### src/rtl/spi_ctrl_pkg.sv
// Shared definitions for the SPI command sequencer: FSM states and frame constants.
package spi_ctrl_pkg;

  typedef enum logic [2:0] {
    ST_IDLE   = 3'd0,
    ST_CMD    = 3'd1,
    ST_WRITE  = 3'd2,
    ST_RFETCH = 3'd3,
    ST_READ   = 3'd4
  } state_e;

  // Command byte bit selecting read (1) or write (0)
  localparam int unsigned CMD_RD_BIT      = 7;
  // Byte shifted out on MISO whenever no read data is pending
  localparam logic [7:0]  IDLE_TX_DEFAULT = 8'h00;
  // Minimum clk cycles between two rx_valid strobes
  localparam int unsigned MIN_RX_SPACING  = 3;

endpackage

### src/rtl/spi_reg_ctrl.sv
// Command sequencer behind the SPI byte shifter: turns one chip-select frame
// (command byte + data/read slots) into auto-incrementing register accesses.
module spi_reg_ctrl
  import spi_ctrl_pkg::*;
#(
  parameter int unsigned ADDR_W  = 7,
  parameter logic [7:0]  IDLE_TX = IDLE_TX_DEFAULT
) (
  input  logic              clk,
  input  logic              rst_n,
  input  logic              cs_n,
  input  logic              rx_valid,
  input  logic [7:0]        rx_byte,
  output logic [7:0]        tx_byte,
  output logic [ADDR_W-1:0] reg_addr,
  output logic [7:0]        reg_wdata,
  output logic              reg_we,
  output logic              reg_re,
  input  logic [7:0]        reg_rdata,
  output logic              busy,
  output logic              err
);

  // Spacing counter saturates here; a strobe seen below this value is too early
  localparam logic [1:0]        GAP_MAX  = 2'(MIN_RX_SPACING - 1);
  localparam logic [ADDR_W-1:0] ADDR_ONE = ADDR_W'(1);

  state_e            state_q, state_d;
  logic [7:0]        tx_q, tx_d;
  logic [ADDR_W-1:0] addr_q, addr_d;
  logic [7:0]        wdata_q, wdata_d;
  logic              we_q, we_d;
  logic              re_q, re_d;
  logic              busy_q, busy_d;
  logic              err_q, err_d;
  logic              inc_q, inc_d;    // address bump owed after a write strobe
  logic              pend_q, pend_d;  // read strobe owed after a read-slot bump
  logic [1:0]        gap_q, gap_d;    // cycles since last rx_valid (saturating)

  // State and all registered outputs, asynchronously cleared
  always_ff @(posedge clk or negedge rst_n) begin
    if (!rst_n) begin
      state_q <= ST_IDLE;
      tx_q    <= IDLE_TX;
      addr_q  <= '0;
      wdata_q <= 8'h00;
      we_q    <= 1'b0;
      re_q    <= 1'b0;
      busy_q  <= 1'b0;
      err_q   <= 1'b0;
      inc_q   <= 1'b0;
      pend_q  <= 1'b0;
      gap_q   <= GAP_MAX;
    end else begin
      state_q <= state_d;
      tx_q    <= tx_d;
      addr_q  <= addr_d;
      wdata_q <= wdata_d;
      we_q    <= we_d;
      re_q    <= re_d;
      busy_q  <= busy_d;
      err_q   <= err_d;
      inc_q   <= inc_d;
      pend_q  <= pend_d;
      gap_q   <= gap_d;
    end
  end

  // Next-state: chip select high always returns to IDLE; RFETCH waits for the
  // owed strobe and the bank's one-cycle read latency before presenting data
  always_comb begin
    state_d = state_q;
    if (cs_n) begin
      state_d = ST_IDLE;
    end else begin
      case (state_q)
        ST_IDLE:   state_d = ST_CMD;
        ST_CMD: begin
          if (rx_valid) begin
            state_d = rx_byte[CMD_RD_BIT] ? ST_RFETCH : ST_WRITE;
          end else begin
            state_d = ST_CMD;
          end
        end
        ST_WRITE:  state_d = ST_WRITE;
        ST_RFETCH: begin
          if (!pend_q && !re_q) begin
            state_d = ST_READ;
          end else begin
            state_d = ST_RFETCH;
          end
        end
        ST_READ: begin
          if (rx_valid) begin
            state_d = ST_RFETCH;
          end else begin
            state_d = ST_READ;
          end
        end
        default:   state_d = ST_IDLE;
      endcase
    end
  end

  // Output/datapath next values: strobes, address counter, MISO byte, error flag
  always_comb begin
    tx_d    = tx_q;
    addr_d  = addr_q;
    wdata_d = wdata_q;
    we_d    = 1'b0;
    re_d    = 1'b0;
    err_d   = err_q;
    inc_d   = 1'b0;
    pend_d  = 1'b0;
    busy_d  = (state_d != ST_IDLE);

    if (cs_n) begin
      // Frame ended or aborted: drop any strobe, keep err for software to see
      tx_d = IDLE_TX;
    end else begin
      case (state_q)
        ST_IDLE: begin
          tx_d  = IDLE_TX;
          err_d = 1'b0;
        end
        ST_CMD: begin
          if (rx_valid) begin
            addr_d = rx_byte[ADDR_W-1:0];
            re_d   = rx_byte[CMD_RD_BIT];
          end else begin
            addr_d = addr_q;
          end
        end
        ST_WRITE: begin
          // Bump after the strobe cycle so reg_addr is stable while reg_we is high
          if (inc_q) begin
            addr_d = addr_q + ADDR_ONE;
          end else begin
            addr_d = addr_q;
          end
          if (rx_valid) begin
            we_d    = 1'b1;
            wdata_d = rx_byte;
            tx_d    = rx_byte;
            inc_d   = 1'b1;
          end else begin
            we_d    = 1'b0;
          end
        end
        ST_RFETCH: begin
          if (pend_q) begin
            re_d = 1'b1;
          end else if (!re_q) begin
            tx_d = reg_rdata;
          end else begin
            tx_d = tx_q;
          end
        end
        ST_READ: begin
          if (rx_valid) begin
            addr_d = addr_q + ADDR_ONE;
            pend_d = 1'b1;
          end else begin
            addr_d = addr_q;
          end
        end
        default: begin
          tx_d = IDLE_TX;
        end
      endcase

      if (rx_valid && (state_q != ST_IDLE) &&
          ((state_q == ST_RFETCH) || (gap_q != GAP_MAX))) begin
        err_d = 1'b1;
      end else begin
        err_d = (state_q == ST_IDLE) ? 1'b0 : err_q;
      end
    end
  end

  // Strobe-spacing counter, restarted at every frame boundary
  always_comb begin
    if (cs_n || (state_q == ST_IDLE)) begin
      gap_d = GAP_MAX;
    end else if (rx_valid) begin
      gap_d = 2'd0;
    end else if (gap_q != GAP_MAX) begin
      gap_d = gap_q + 2'd1;
    end else begin
      gap_d = gap_q;
    end
  end

  assign tx_byte   = tx_q;
  assign reg_addr  = addr_q;
  assign reg_wdata = wdata_q;
  assign reg_we    = we_q;
  assign reg_re    = re_q;
  assign busy      = busy_q;
  assign err       = err_q;

endmodule

### config.mk
export PLATFORM = asap7
export DESIGN_NAME = spi_reg_ctrl
export DESIGN_NICKNAME = d
export VERILOG_FILES = /design/src/rtl/spi_ctrl_pkg.sv /design/src/rtl/spi_reg_ctrl.sv
export SDC_FILE = /design/constraint.sdc
export NUM_CORES = 1
export LEC_CHECK = 0
export ABC_AREA = 1
export ABC_CLOCK_PERIOD_IN_PS = 485
export BUFFER_PORTS_ARGS = -buffer_cell BUFx3_ASAP7_75t_R
export CORE_ASPECT_RATIO = 0.7
export CORE_MARGIN = 1
export CORE_UTILIZATION = 60
export CORNER = TC
export DETAILED_ROUTE_END_ITERATION = 8
export HOLD_SLACK_MARGIN = 10.0
export PLACE_DENSITY = 0.95
export SETUP_SLACK_MARGIN = 40.0
export SLEW_MARGIN = 25
export SYNTH_ARGS = -nofsm -noshare
export SYNTH_HDL_FRONTEND = slang
export SYNTH_SLANG_ARGS = --single-unit
### constraint.sdc
# times in ps, capacitances in fF
create_clock -name clk -period 485 [get_ports clk]
set_input_delay 97 -clock clk [delete_from_list [all_inputs] [get_ports clk]]
set_output_delay 97 -clock clk [all_outputs]
set_load 2 [all_outputs]
==> impl_results.md, run 1 <==
- Synth area leader: DFFASRHQNx1
- CTS resizes: 0
- Routed Antenna Nets: 0
- Layout fillers: 239
- Critical path class: flop to flop
- Slowest stage delay, CP: 90 ps
- Seq/Total Area, Yosys: 43.12%
- Hold WC Path Type: primary input to asynchronous set/reset pin
- Chip Height: 7.818 um
- Final Max Slew Viols: 0
- CTS tree: done
- M3 WL: 257 um
- First DRT Iteration DRCs: 58
- Top-count cell post-synth: INVx1
- Antenna diode count: 0
- Num ports: 47
- FF-to-FF Start: state_q[1]$_DFF_PN0_
- Post-Syn Area: 29.01 um^2
- WL/cell: 1.678 um
- Hold_buf cts: 0
- Reg2Reg Depth: 7
- Root buffer cell: BUFx2
- Post-synth cell types: 28
- WL M2: 212 um
- Most used cell, CP: NOR2x2
- Most used flip-flop cell after synthesis: DFFASRHQNx1
- Outcome: finished clean
- Width of the die: 10.31 um
- First-pass DRT Iterations: 3
- Lkg Pwr: 25.14 nW
- Synthesized netlist cell count: 212
- P per Cell Area: 8701 nW/um^2
- Clk_skew: 4.738 ps
- Synth Area per Inst: 0.1369 um^2
- H-tree Lvls: 2
- Hpwl dp: 451.9 um
- Final Util: 76.63%
- Std-Cell Rows: 21
- Most instantiated cells after synthesis: INVx1 (41), DFFASRHQNx1 (33), NAND2x1 (23)
- Max FO, Critical Path: 12
- Tmin final: 336.8 ps
- Clk sinks: 33
- DRC viols: 0
- Setup Buffers After CTS: 0
- Fin crit share: 69.43%
- Post-synthesis async set-or-reset flop share: 100.0%
- Hold violation count in the final report: 0
- Starting Density: 61.93%
- GRT Overall Usage: 9.287%
- CP required: 520 ps
- Core Region: 46.85 um^2
- Share of layout cells above drive strength 1: 26.62%
- Rel. slew slack: 53.66%
- Clk slew on worst S/H paths: 32 ps
- Worst-skew pair later-pin latency: 52 ps
- Synthesis-to-finish area growth: 23.72%
- Layout Nets: 312
- Max rail drop VDD: 4.136 mV
- Highest clock rate: 2.970 GHz
- Slowest library cell on the worst path: DFFASRHQNx1
- Hold_ws: 48.86 ps
- IO buf count: 46
- FF-to-FF End: reg_addr[2]$_DFFE_PN0P_
- Detailed Route WL: 562 um
- Crit end category: flop
- Vias: 2,104
- R2r setup slk: 148 ps
- First-pass GRT wire length: 937 um
- Flops & latches, synth: 33
- Vias in the first global route: 1,932
- Max clock buf depth: 2
- Worst Path Arrival: 372 ps
- Overall Power: 0.3123 mW
- Largest net degree at the start of global routing: 34
- Critical-path cell list: INVx1, AND3x1, NAND2x1, OAI21x1, NOR2x2, AND2x2, NOR2x2
- Die ar.: 80.61 um^2
- Max_cap viols: 0
- CTS buffer count: 5
- RSZ-0062 raised after global routing: no
- Synth top area cells: DFFASRHQNx1 (43%), OAI21x1 (8.4%), NAND2x1 (6.9%)
- Synth top area share: 43.12%
- Final setup vio count: 0
- GRT overflow: 0
- Worst slew pin tran: 148.3 ps
- Vias/cell: 6.281
- Final Wtd Congestion: 0.5092
- Setup TNS: 0 ps
- DR WL M4: 71 um
- Warning count from the yosys run: 1
- Setup crit start kind: flop
metal layers:
layer	vias to the layer above	global-route usage [%]	part of all wire, %
M5	0	3.749	3.7
M3	162	17.18	46
M7	-	0	0
M2	1118	22.18	38
M4	25	2.794	13
M1	799	-	-
M6	0	0	0
cell type report:
type,count,area (um^2),area share [%]
multi-input combinational,130,14.08,39.24
sequential,33,12.51,34.85
timing repair buffer,46,4.024,11.21
tie,33,1.443,4.021
clock inverter,1,0.07290,0.2031
tap,42,1.225,3.412
inverter,43,1.925,5.361
clock buffer,7,0.6124,1.706
state kept, by name, indices dropped and copies added, names as in the netlist, 2 cells and up:
| name | flops |
|---|---|
| gap_q | 2 |
| reg_addr | 7 |
| reg_wdata | 8 |
| state_q | 3 |
| tx_byte | 8 |
cells by family after synthesis:
logic type,after synthesis,share of synthesized area (%)
AND/OR/NAND/NOR,69,23.82
AO/OA/AOI/OAI,57,22.51
buffers and inverters,48,8.191
flip-flops,33,43.12
XOR/XNOR,4,2.211
other,1,0.1508
how the worst max path moves through the flow:
stage	startpoint	cells after the start	to
floorplan	state_q[2]$_DFF_PN0_	8	reg_addr[2]$_DFFE_PN0P_
global placement	state_q[1]$_DFF_PN0_	7	reg_addr[2]$_DFFE_PN0P_
detailed placement	state_q[1]$_DFF_PN0_	7	reg_addr[2]$_DFFE_PN0P_
CTS	state_q[1]$_DFF_PN0_	7	reg_addr[2]$_DFFE_PN0P_
global route	state_q[1]$_DFF_PN0_	7	reg_addr[2]$_DFFE_PN0P_
finish	state_q[1]$_DFF_PN0_	7	reg_addr[2]$_DFFE_PN0P_
cells in the final DEF, fill, tap and decap left out, drive strengths merged:
cell / netlist / layout
OR3: 3 / 3
AOI22: 9 / 9
BUF: 5 / 53
INV: 43 / 44
AND3: 5 / 5
TIEHI: 1 / 33
NAND2: 26 / 26
AO21: 12 / 12
NAND3: 2 / 2
AND5: 1 / 1
OAI22: 1 / 1
AO221: 1 / 1
XOR2: 3 / 3
OAI21: 21 / 21
OA21: 6 / 6
AOI21: 7 / 7
XNOR2: 1 / 1
DFFASRHQN: 33 / 33
NOR3: 4 / 4
NOR2: 22 / 22
AND2: 6 / 6
metrics by stage:
step                area, um^2  instances  setup slack (ps)
floorplan                30.41        244             187.8
global placement         35.21        327             166.3
detailed placement       35.21        327             156.8
CTS                      35.90        335             149.5
global route             35.90        335             137.2
finish                   35.90        335             148.2
power by group:
group	leakage, nW	switching [mW]	total (mW)	internal [mW]
sequential	5.38	0.0211	0.116	0.0945
combinational	19.0	0.0796	0.149	0.0694
clock	0.725	0.0275	0.0477	0.0202
total	25.1	0.128	0.312	0.184
worst max-delay path, delay by kind of cell, from the launching register on:
family | cells | cell delay [ps]
AOI/OAI and AO/OA | 1 | 34
buffers and inverters | 1 | 19
DFF | 1 | 90
and+or+nand+nor | 5 | 174
(Power assumes the default switching activity.)
==> run 2, diff against run 1 <==
--- a/config.mk
+++ b/config.mk
@@ -5,16 +5,16 @@
 export SDC_FILE = /design/constraint.sdc
 export NUM_CORES = 1
 export LEC_CHECK = 0
-export ABC_AREA = 1
-export ABC_CLOCK_PERIOD_IN_PS = 485
+export ABC_AREA = 0
+export ABC_CLOCK_PERIOD_IN_PS = 275
 export BUFFER_PORTS_ARGS = -buffer_cell BUFx3_ASAP7_75t_R
 export CORE_ASPECT_RATIO = 0.7
 export CORE_MARGIN = 1
-export CORE_UTILIZATION = 60
+export CORE_UTILIZATION = 50
 export CORNER = TC
 export DETAILED_ROUTE_END_ITERATION = 8
 export HOLD_SLACK_MARGIN = 10.0
-export PLACE_DENSITY = 0.95
+export PLACE_DENSITY = 0.88
 export SETUP_SLACK_MARGIN = 40.0
 export SLEW_MARGIN = 25
 export SYNTH_ARGS = -nofsm -noshare
==> constraint.sdc (replaced) <==
# times in ps, capacitances in fF
create_clock -name clk -period 275 [get_ports clk]
set_input_delay 55 -clock clk [delete_from_list [all_inputs] [get_ports clk]]
set_output_delay 55 -clock clk [all_outputs]
set_load 2 [all_outputs]
==> run 2 against run 1 <==
Clock power up 110%. Sequential share of layout area is 3.4 points lower. First-iteration DRC count up 95%. Global-route usage is 0.46 points lower. Synthesized cell count stayed put. Maximum frequency grew 40%. Critical endpoint is now reg_addr[0]$_DFFE_PN0P_. Final cell count rose by 8.4%. Core utilization shrank 6.8 points. Worst hold slack worse by 32 ps. Area after synthesis rose by 2.8%. Largest power group unchanged.
==> impl_results.md, run 2 <==
- Worst-skew pair later-pin latency: 53 ps
- Vias in the first global route: 2,181
- Width of the die: 11.23 um
- Most frequent cells in the layout: BUFx3 (68), DFFASRHQNx1 (33), TIEHIx1 (33)
- CP required: 322 ps
- FF-to-FF End: reg_addr[0]$_DFFE_PN0P_
- Hold WC Path Type: primary input to flop
- Min-Delay Endpoint: reg_wdata[4]$_DFFE_PN0P_
- Hold_ws: 16.97 ps
- Root buffer cell: BUFx2
- Worst Path Arrival: 287 ps
- GRT Overall Usage: 8.829%
- Max FO, Critical Path: 6
- Highest clock rate: 4.164 GHz
- Vias/cell: 6.771
- IO buf count: 46
- Setup TNS: 0 ps
- Seq/Total Area, Yosys: 41.94%
- Share of layout cells above drive strength 1: 42.59%
- CP Buf/Inv Count: 2
- Synthesis-to-finish area growth: 33.48%
- Std-Cell Rows: 23
- FF-to-FF Start: state_q[0]$_DFF_PN0_
- Die ar.: 95.05 um^2
- DRC viols: 0
- Clk_skew: 5.264 ps
- Synthesized netlist cell count: 212
- Flops & latches, synth: 33
- Hold violation count in the final report: 0
- First-pass DRT Iterations: 4
- Routed Antenna Nets: 0
- Layout Nets: 336
- Final Wtd Congestion: 0.5195
- RSZ-0062 raised after global routing: yes
- P per Cell Area: 11,960 nW/um^2
- Critical-path cell list: BUFx6f, INVx8, OR4x2, AO211x2, OA211x2
- Max clock buf depth: 2
- Lkg Pwr: 32.16 nW
- Max rail drop VDD: 6.680 mV
- CTS tree: done
- Num ports: 47
- Final setup vio count: 0
- Most common cell after layout, fill and taps aside: BUFx3
- Post-Syn Area: 29.83 um^2
- First DRT Iteration DRCs: 113
- Slowest stage delay, CP: 71 ps
- Chip Height: 8.462 um
- Most used flip-flop cell after synthesis: DFFASRHQNx1
- Fin crit share: 87.33%
- Starting Density: 52.33%
- Crit end category: flop
- Hold Path Depth: 2
- Slowest library cell on the worst path: DFFASRHQNx1
- Warning count from the yosys run: 1
- Family with the most delay on the worst path: flip-flops
- Reg2Reg Depth: 5
- Detailed Route WL: 689 um
- Max_cap viols: 0
- H-tree Lvls: 2
- First-pass GRT wire length: 1.056 mm
- Clk sinks: 33
- Hold Crit Start: rx_byte[4]
- Worst slew pin tran: 113.4 ps
- Largest net degree at the start of global routing: 34
- Layout fillers: 273
- Synth Area per Inst: 0.1407 um^2
- Hpwl dp: 474.5 um
- GRT overflow: 0
- Top-count cell post-synth: DFFASRHQNx1
- Critical path class: flop to flop
- Tmin final: 240.2 ps
- Rel. slew slack: 64.56%
- Synth area leader: DFFASRHQNx1
- Synth top area cells: DFFASRHQNx1 (42%), AND2x2 (5.6%), OAI21x1 (5.5%)
- Synth top area share: 41.94%
- Clk slew on worst S/H paths: 35 ps
- Overall Power: 0.4761 mW
- Setup crit start kind: flop
- Most instantiated cells after synthesis: DFFASRHQNx1 (33), INVx1 (31), AND2x2 (19)
- Outcome: finished clean
- CTS buffer count: 5
- Vias: 2,458
- WL/cell: 1.898 um
- R2r setup slk: 35 ps
- Final Max Slew Viols: 0
- Post-synth cell types: 33
- Core Region: 57.01 um^2
- Post-synthesis async set-or-reset flop share: 100.0%
- Antenna diode count: 0
[run 2: cell count changes in the layout (fill, tap and decap cells not counted), moves of 10 or more]
cell	previous run	this run
AND2x2	5	19
OR5x1	0	10
BUFx3	46	68
OR2x2	0	10
INVx1	41	28
NAND2x1	23	4
NOR2x1	19	3
[run 2: layout make-up]
type / count / area [um^2] / share of cell area [%]
Clock buffer: 7 / 0.7727 / 1.941
Timing Repair Buffer: 75 / 7.130 / 17.91
Sequential cell: 33 / 12.51 / 31.42
Timing Repair inverter: 2 / 0.1458 / 0.3662
Tap cell: 46 / 1.341 / 3.369
Clock inverter: 1 / 0.08748 / 0.2197
Inverter: 34 / 1.677 / 4.211
Multi-Input combinational cell: 132 / 14.71 / 36.95
Tie cell: 33 / 1.443 / 3.625
[run 2: layer usage]
| layer | vias up | global-route usage [%] | routed length (um) |
|---|---|---|---|
| M7 | - | 0 | 0 |
| M6 | 0 | 0 | 0 |
| M5 | 0 | 1.714 | 19 |
| M4 | 35 | 3.490 | 116 |
| M3 | 248 | 16.34 | 304 |
| M2 | 1263 | 21.70 | 248 |
| M1 | 912 | - | - |
[run 2: how the worst max path moves through the flow]
stage | startpoint | endpoint | slack, ps | cells past startpoint
after floorplan | state_q[0]$_DFF_PN0_ | reg_addr[0]$_DFFE_PN0P_ | 23 | 6
after global placement | state_q[0]$_DFF_PN0_ | reg_addr[1]$_DFFE_PN0P_ | 20 | 5
after detailed placement | state_q[0]$_DFF_PN0_ | reg_addr[4]$_DFFE_PN0P_ | 15 | 5
after CTS | state_q[0]$_DFF_PN0_ | reg_addr[0]$_DFFE_PN0P_ | 40 | 5
after global routing | state_q[0]$_DFF_PN0_ | reg_addr[0]$_DFFE_PN0P_ | 34 | 5
final | state_q[0]$_DFF_PN0_ | reg_addr[0]$_DFFE_PN0P_ | 35 | 5
[run 2: per-stage QoR]
stage	utilization [%]	setup WS, ps	instance area, um^2	instances
final	69.85	34.83	39.82	363
after floorplan	-	22.74	31.26	244
after global routing	69.85	34.37	39.82	363
after CTS	67.62	39.82	38.55	352
after global placement	63.32	19.83	36.10	331
after detailed placement	63.32	14.82	36.10	331
[run 2: worst reg2reg max path, stage delays in order, from the launching register on]
cell	delay (ps)
DFFASRHQNx1	71
BUFx6f	30
INVx8	12
OR4x2	56
AO211x2	27
OA211x2	38
[run 2: timing repair]
item,4_1_cts,5_1_grt
setup endpoints to repair,26,28
pin swaps,4,15
gates cloned,3,2
resized for setup,9,7
hold buffers,0,1
endpoints found under the hold margin,0,7
setup buffers,10,8
[run 2: where the power goes]
group          internal (mW)  switching, mW
Combinational          0.111          0.100
Clock                 0.0505         0.0512
Sequential             0.143         0.0194
[run 2: logic make-up after synthesis]
group	synth area share [%]
and+or+nand+nor	20.19
AOI/OAI and AO/OA	25.12
buffers and inverters	10.46
DFF	41.94
xor gates and xnor gates	2.151
other	0.1466
==> run 3, diff against run 2 <==
--- a/config.mk
+++ b/config.mk
@@ -5,7 +5,7 @@
 export SDC_FILE = /design/constraint.sdc
 export NUM_CORES = 1
 export LEC_CHECK = 0
-export ABC_AREA = 0
+export ABC_AREA = 1
 export ABC_CLOCK_PERIOD_IN_PS = 275
 export BUFFER_PORTS_ARGS = -buffer_cell BUFx3_ASAP7_75t_R
 export CORE_ASPECT_RATIO = 0.7
@@ -14,7 +14,7 @@
 export CORNER = TC
 export DETAILED_ROUTE_END_ITERATION = 8
 export HOLD_SLACK_MARGIN = 10.0
-export PLACE_DENSITY = 0.88
+export PLACE_DENSITY = 0.89
 export SETUP_SLACK_MARGIN = 40.0
 export SLEW_MARGIN = 25
 export SYNTH_ARGS = -nofsm -noshare
==> run 3 against run 2 <==
Power grew 28%. Global-route usage shrank 0.31 points. Sequential power grew 20%. Final cell count grew 2.2%. Register-to-register slack lost 24 ps. Combinational power grew 47%. Via count shrank 10%. Design area is essentially flat. Flip-flop and latch count is the same. Core utilization grew 0.78 points. Critical endpoint is now tx_byte[1]$_DFFE_PN0P_.
==> impl_results.md, run 3 (same netlist as run 1, synthesis figures left out) <==
- Outcome: finished clean
- Clk_skew: 5.153 ps
- Critical path class: flop to flop
- Synthesis-to-finish area growth: 37.14%
- CTS buffer count: 5
- Hold WC Path Type: primary input to flop
- Worst-skew pair later-pin latency: 53 ps
- Max clock buf depth: 2
- Die ar.: 92.97 um^2
- Slowest library cell on the worst path: DFFASRHQNx1
- Fin crit share: 96.07%
- GRT Overall Usage: 8.523%
- Max_cap viols: 0
- Most common cell after layout, fill and taps aside: BUFx3
- DP Cell Count: 344
- Final Wtd Congestion: 0.5049
- Vias in the first global route: 2,074
- M2 Usage GRT: 20.65%
- Most frequent cells in the layout: BUFx3 (73), INVx1 (34), DFFASRHQNx1 (33), TIEHIx1 (33)
- Core Region: 56.34 um^2
- Final Max Slew Viols: 0
- Slowest stage delay, CP: 80 ps
- Largest net degree at the start of global routing: 34
- DRC viols: 0
- Share of layout cells above drive strength 1: 37.54%
- Clk sinks: 33
- Vias: 2,204
- Max FO, Critical Path: 8
- Crit end category: flop
- Clk slew on worst S/H paths: 32 ps
- Width of the die: 11.10 um
- Family with the most delay on the worst path: simple AND/OR/NAND/NOR gates
- GRT overflow: 0
- CTS tree: done
- Max rail drop VDD: 7.667 mV
- RSZ-0062 raised after global routing: yes
- Routed Antenna Nets: 0
- Starting Density: 51.50%
- First-pass GRT wire length: 994 um
- Setup TNS: 0 ps
- Setup crit start kind: flop
- First DRT Iteration DRCs: 28
- Worst slew pin tran: 106.4 ps
- Most Used Layer, Global Route: M2
- GR Util M4: 3.343%
- Lkg Pwr: 31.60 nW
- Rel. slew slack: 66.74%
- Hpwl dp: 463.6 um
- Layout Nets: 344
- Most used cell, CP: NAND2x2
- P per Cell Area: 15,320 nW/um^2
- Final std cells w/o fill: 371
- Chip Height: 8.373 um
- Root buffer cell: BUFx2
- M3 Resource Use GR: 15.55%
- Vias/cell: 5.941
- Detailed Route WL: 624 um
- IO buf count: 46
- CP Buf/Inv Count: 2
- Critical-path cell list: BUFx3, NAND2x2, NOR2x2, INVx1, NAND2x1, NOR2x1, AND2x2, NAND2x2, OAI21x1
- Antenna diode count: 0
- Tmin final: 264.2 ps
- Worst Path Arrival: 300 ps
- First-pass DRT Iterations: 3
- Std-Cell Rows: 23
- Hold violation count in the final report: 0
- WL/cell: 1.682 um
- Num ports: 47
- R2r setup slk: 11 ps
- Highest clock rate: 3.785 GHz
- Final setup vio count: 0
- CP required: 310 ps
- H-tree Lvls: 2
-- run 3: repair_timing --
item / 4_1_cts / 5_1_grt
endpoints found under the hold margin: 5 / 0
setup buffers: 14 / 4
pin swaps: 9 / 5
setup endpoints to repair: 24 / 21
hold buffers: 1 / 0
resized for setup: 4 / 8
-- run 3: worst paths after layout --
path                       cells after the start            startpoint                       end
setup / recovery                               9  state_q[2]$_DFF_PN0_    tx_byte[1]$_DFFE_PN0P_
hold / removal                                 2                  cs_n      state_q[2]$_DFF_PN0_
setup reg to reg                               9  state_q[2]$_DFF_PN0_    tx_byte[1]$_DFFE_PN0P_
hold reg to reg                                1       err$_DFFE_PN0P_           err$_DFFE_PN0P_
max in group asynchronous                      2                 rst_n      gap_q[1]$_DFFE_PN1P_
min in group asynchronous                      2                 rst_n  reg_wdata[6]$_DFFE_PN0P_
-- run 3: final cells by class --
class                   count  area (um^2)
clock inverters             1      0.08748
well taps                  46        1.341
repair buffers             78        7.013
flip-flops and latches     33        12.51
inverters                  43        2.056
tie cells                  33        1.443
multi-input cells         130        14.57
clock buffers               7       0.7727
fillers                   306        16.55
-- run 3: report_power, final --
part / internal, mW / switching (mW) / leakage [nW]
Clock: 0.0505 / 0.0508 / 1.06
Combinational: 0.151 / 0.162 / 25.2
Sequential: 0.167 / 0.0295 / 5.38
Total: 0.368 / 0.242 / 31.6
-- run 3: worst register-to-register path: cells and delay by family, from the launching register on --
kind | cells | stage delay [ps]
buf+inv | 2 | 45
compound gates | 1 | 19
flops | 1 | 80
simple gates | 6 | 103
-- run 3: through the flow --
step | utilization, % | instance area [um^2] | worst slack [ps] | hold slack (ps) | total power, mW
CTS | 69.36 | 39.07 | 15.52 | 11.64 | 0.6035
finish | 70.63 | 39.79 | 10.81 | 12.16 | 0.6096
global route | 70.63 | 39.79 | 3.449 | 10.32 | 0.6303
global placement | 65.32 | 36.80 | 8.087 | 56.92 | 0.4798
floorplan | - | 30.79 | -18.05 | 28.33 | 0.3932
detailed placement | 65.32 | 36.80 | -1.705 | 57.71 | 0.4837
-- run 3: per-layer routing --
metal / vias up / part of all wire, % / wire length [um]
M1: 862 / - / -
M2: 1175 / 40 / 250
M3: 143 / 44 / 274
M4: 24 / 12 / 75
M5: 0 / 3.7 / 23
M6: 0 / 0 / 0
M7: - / 0 / 0
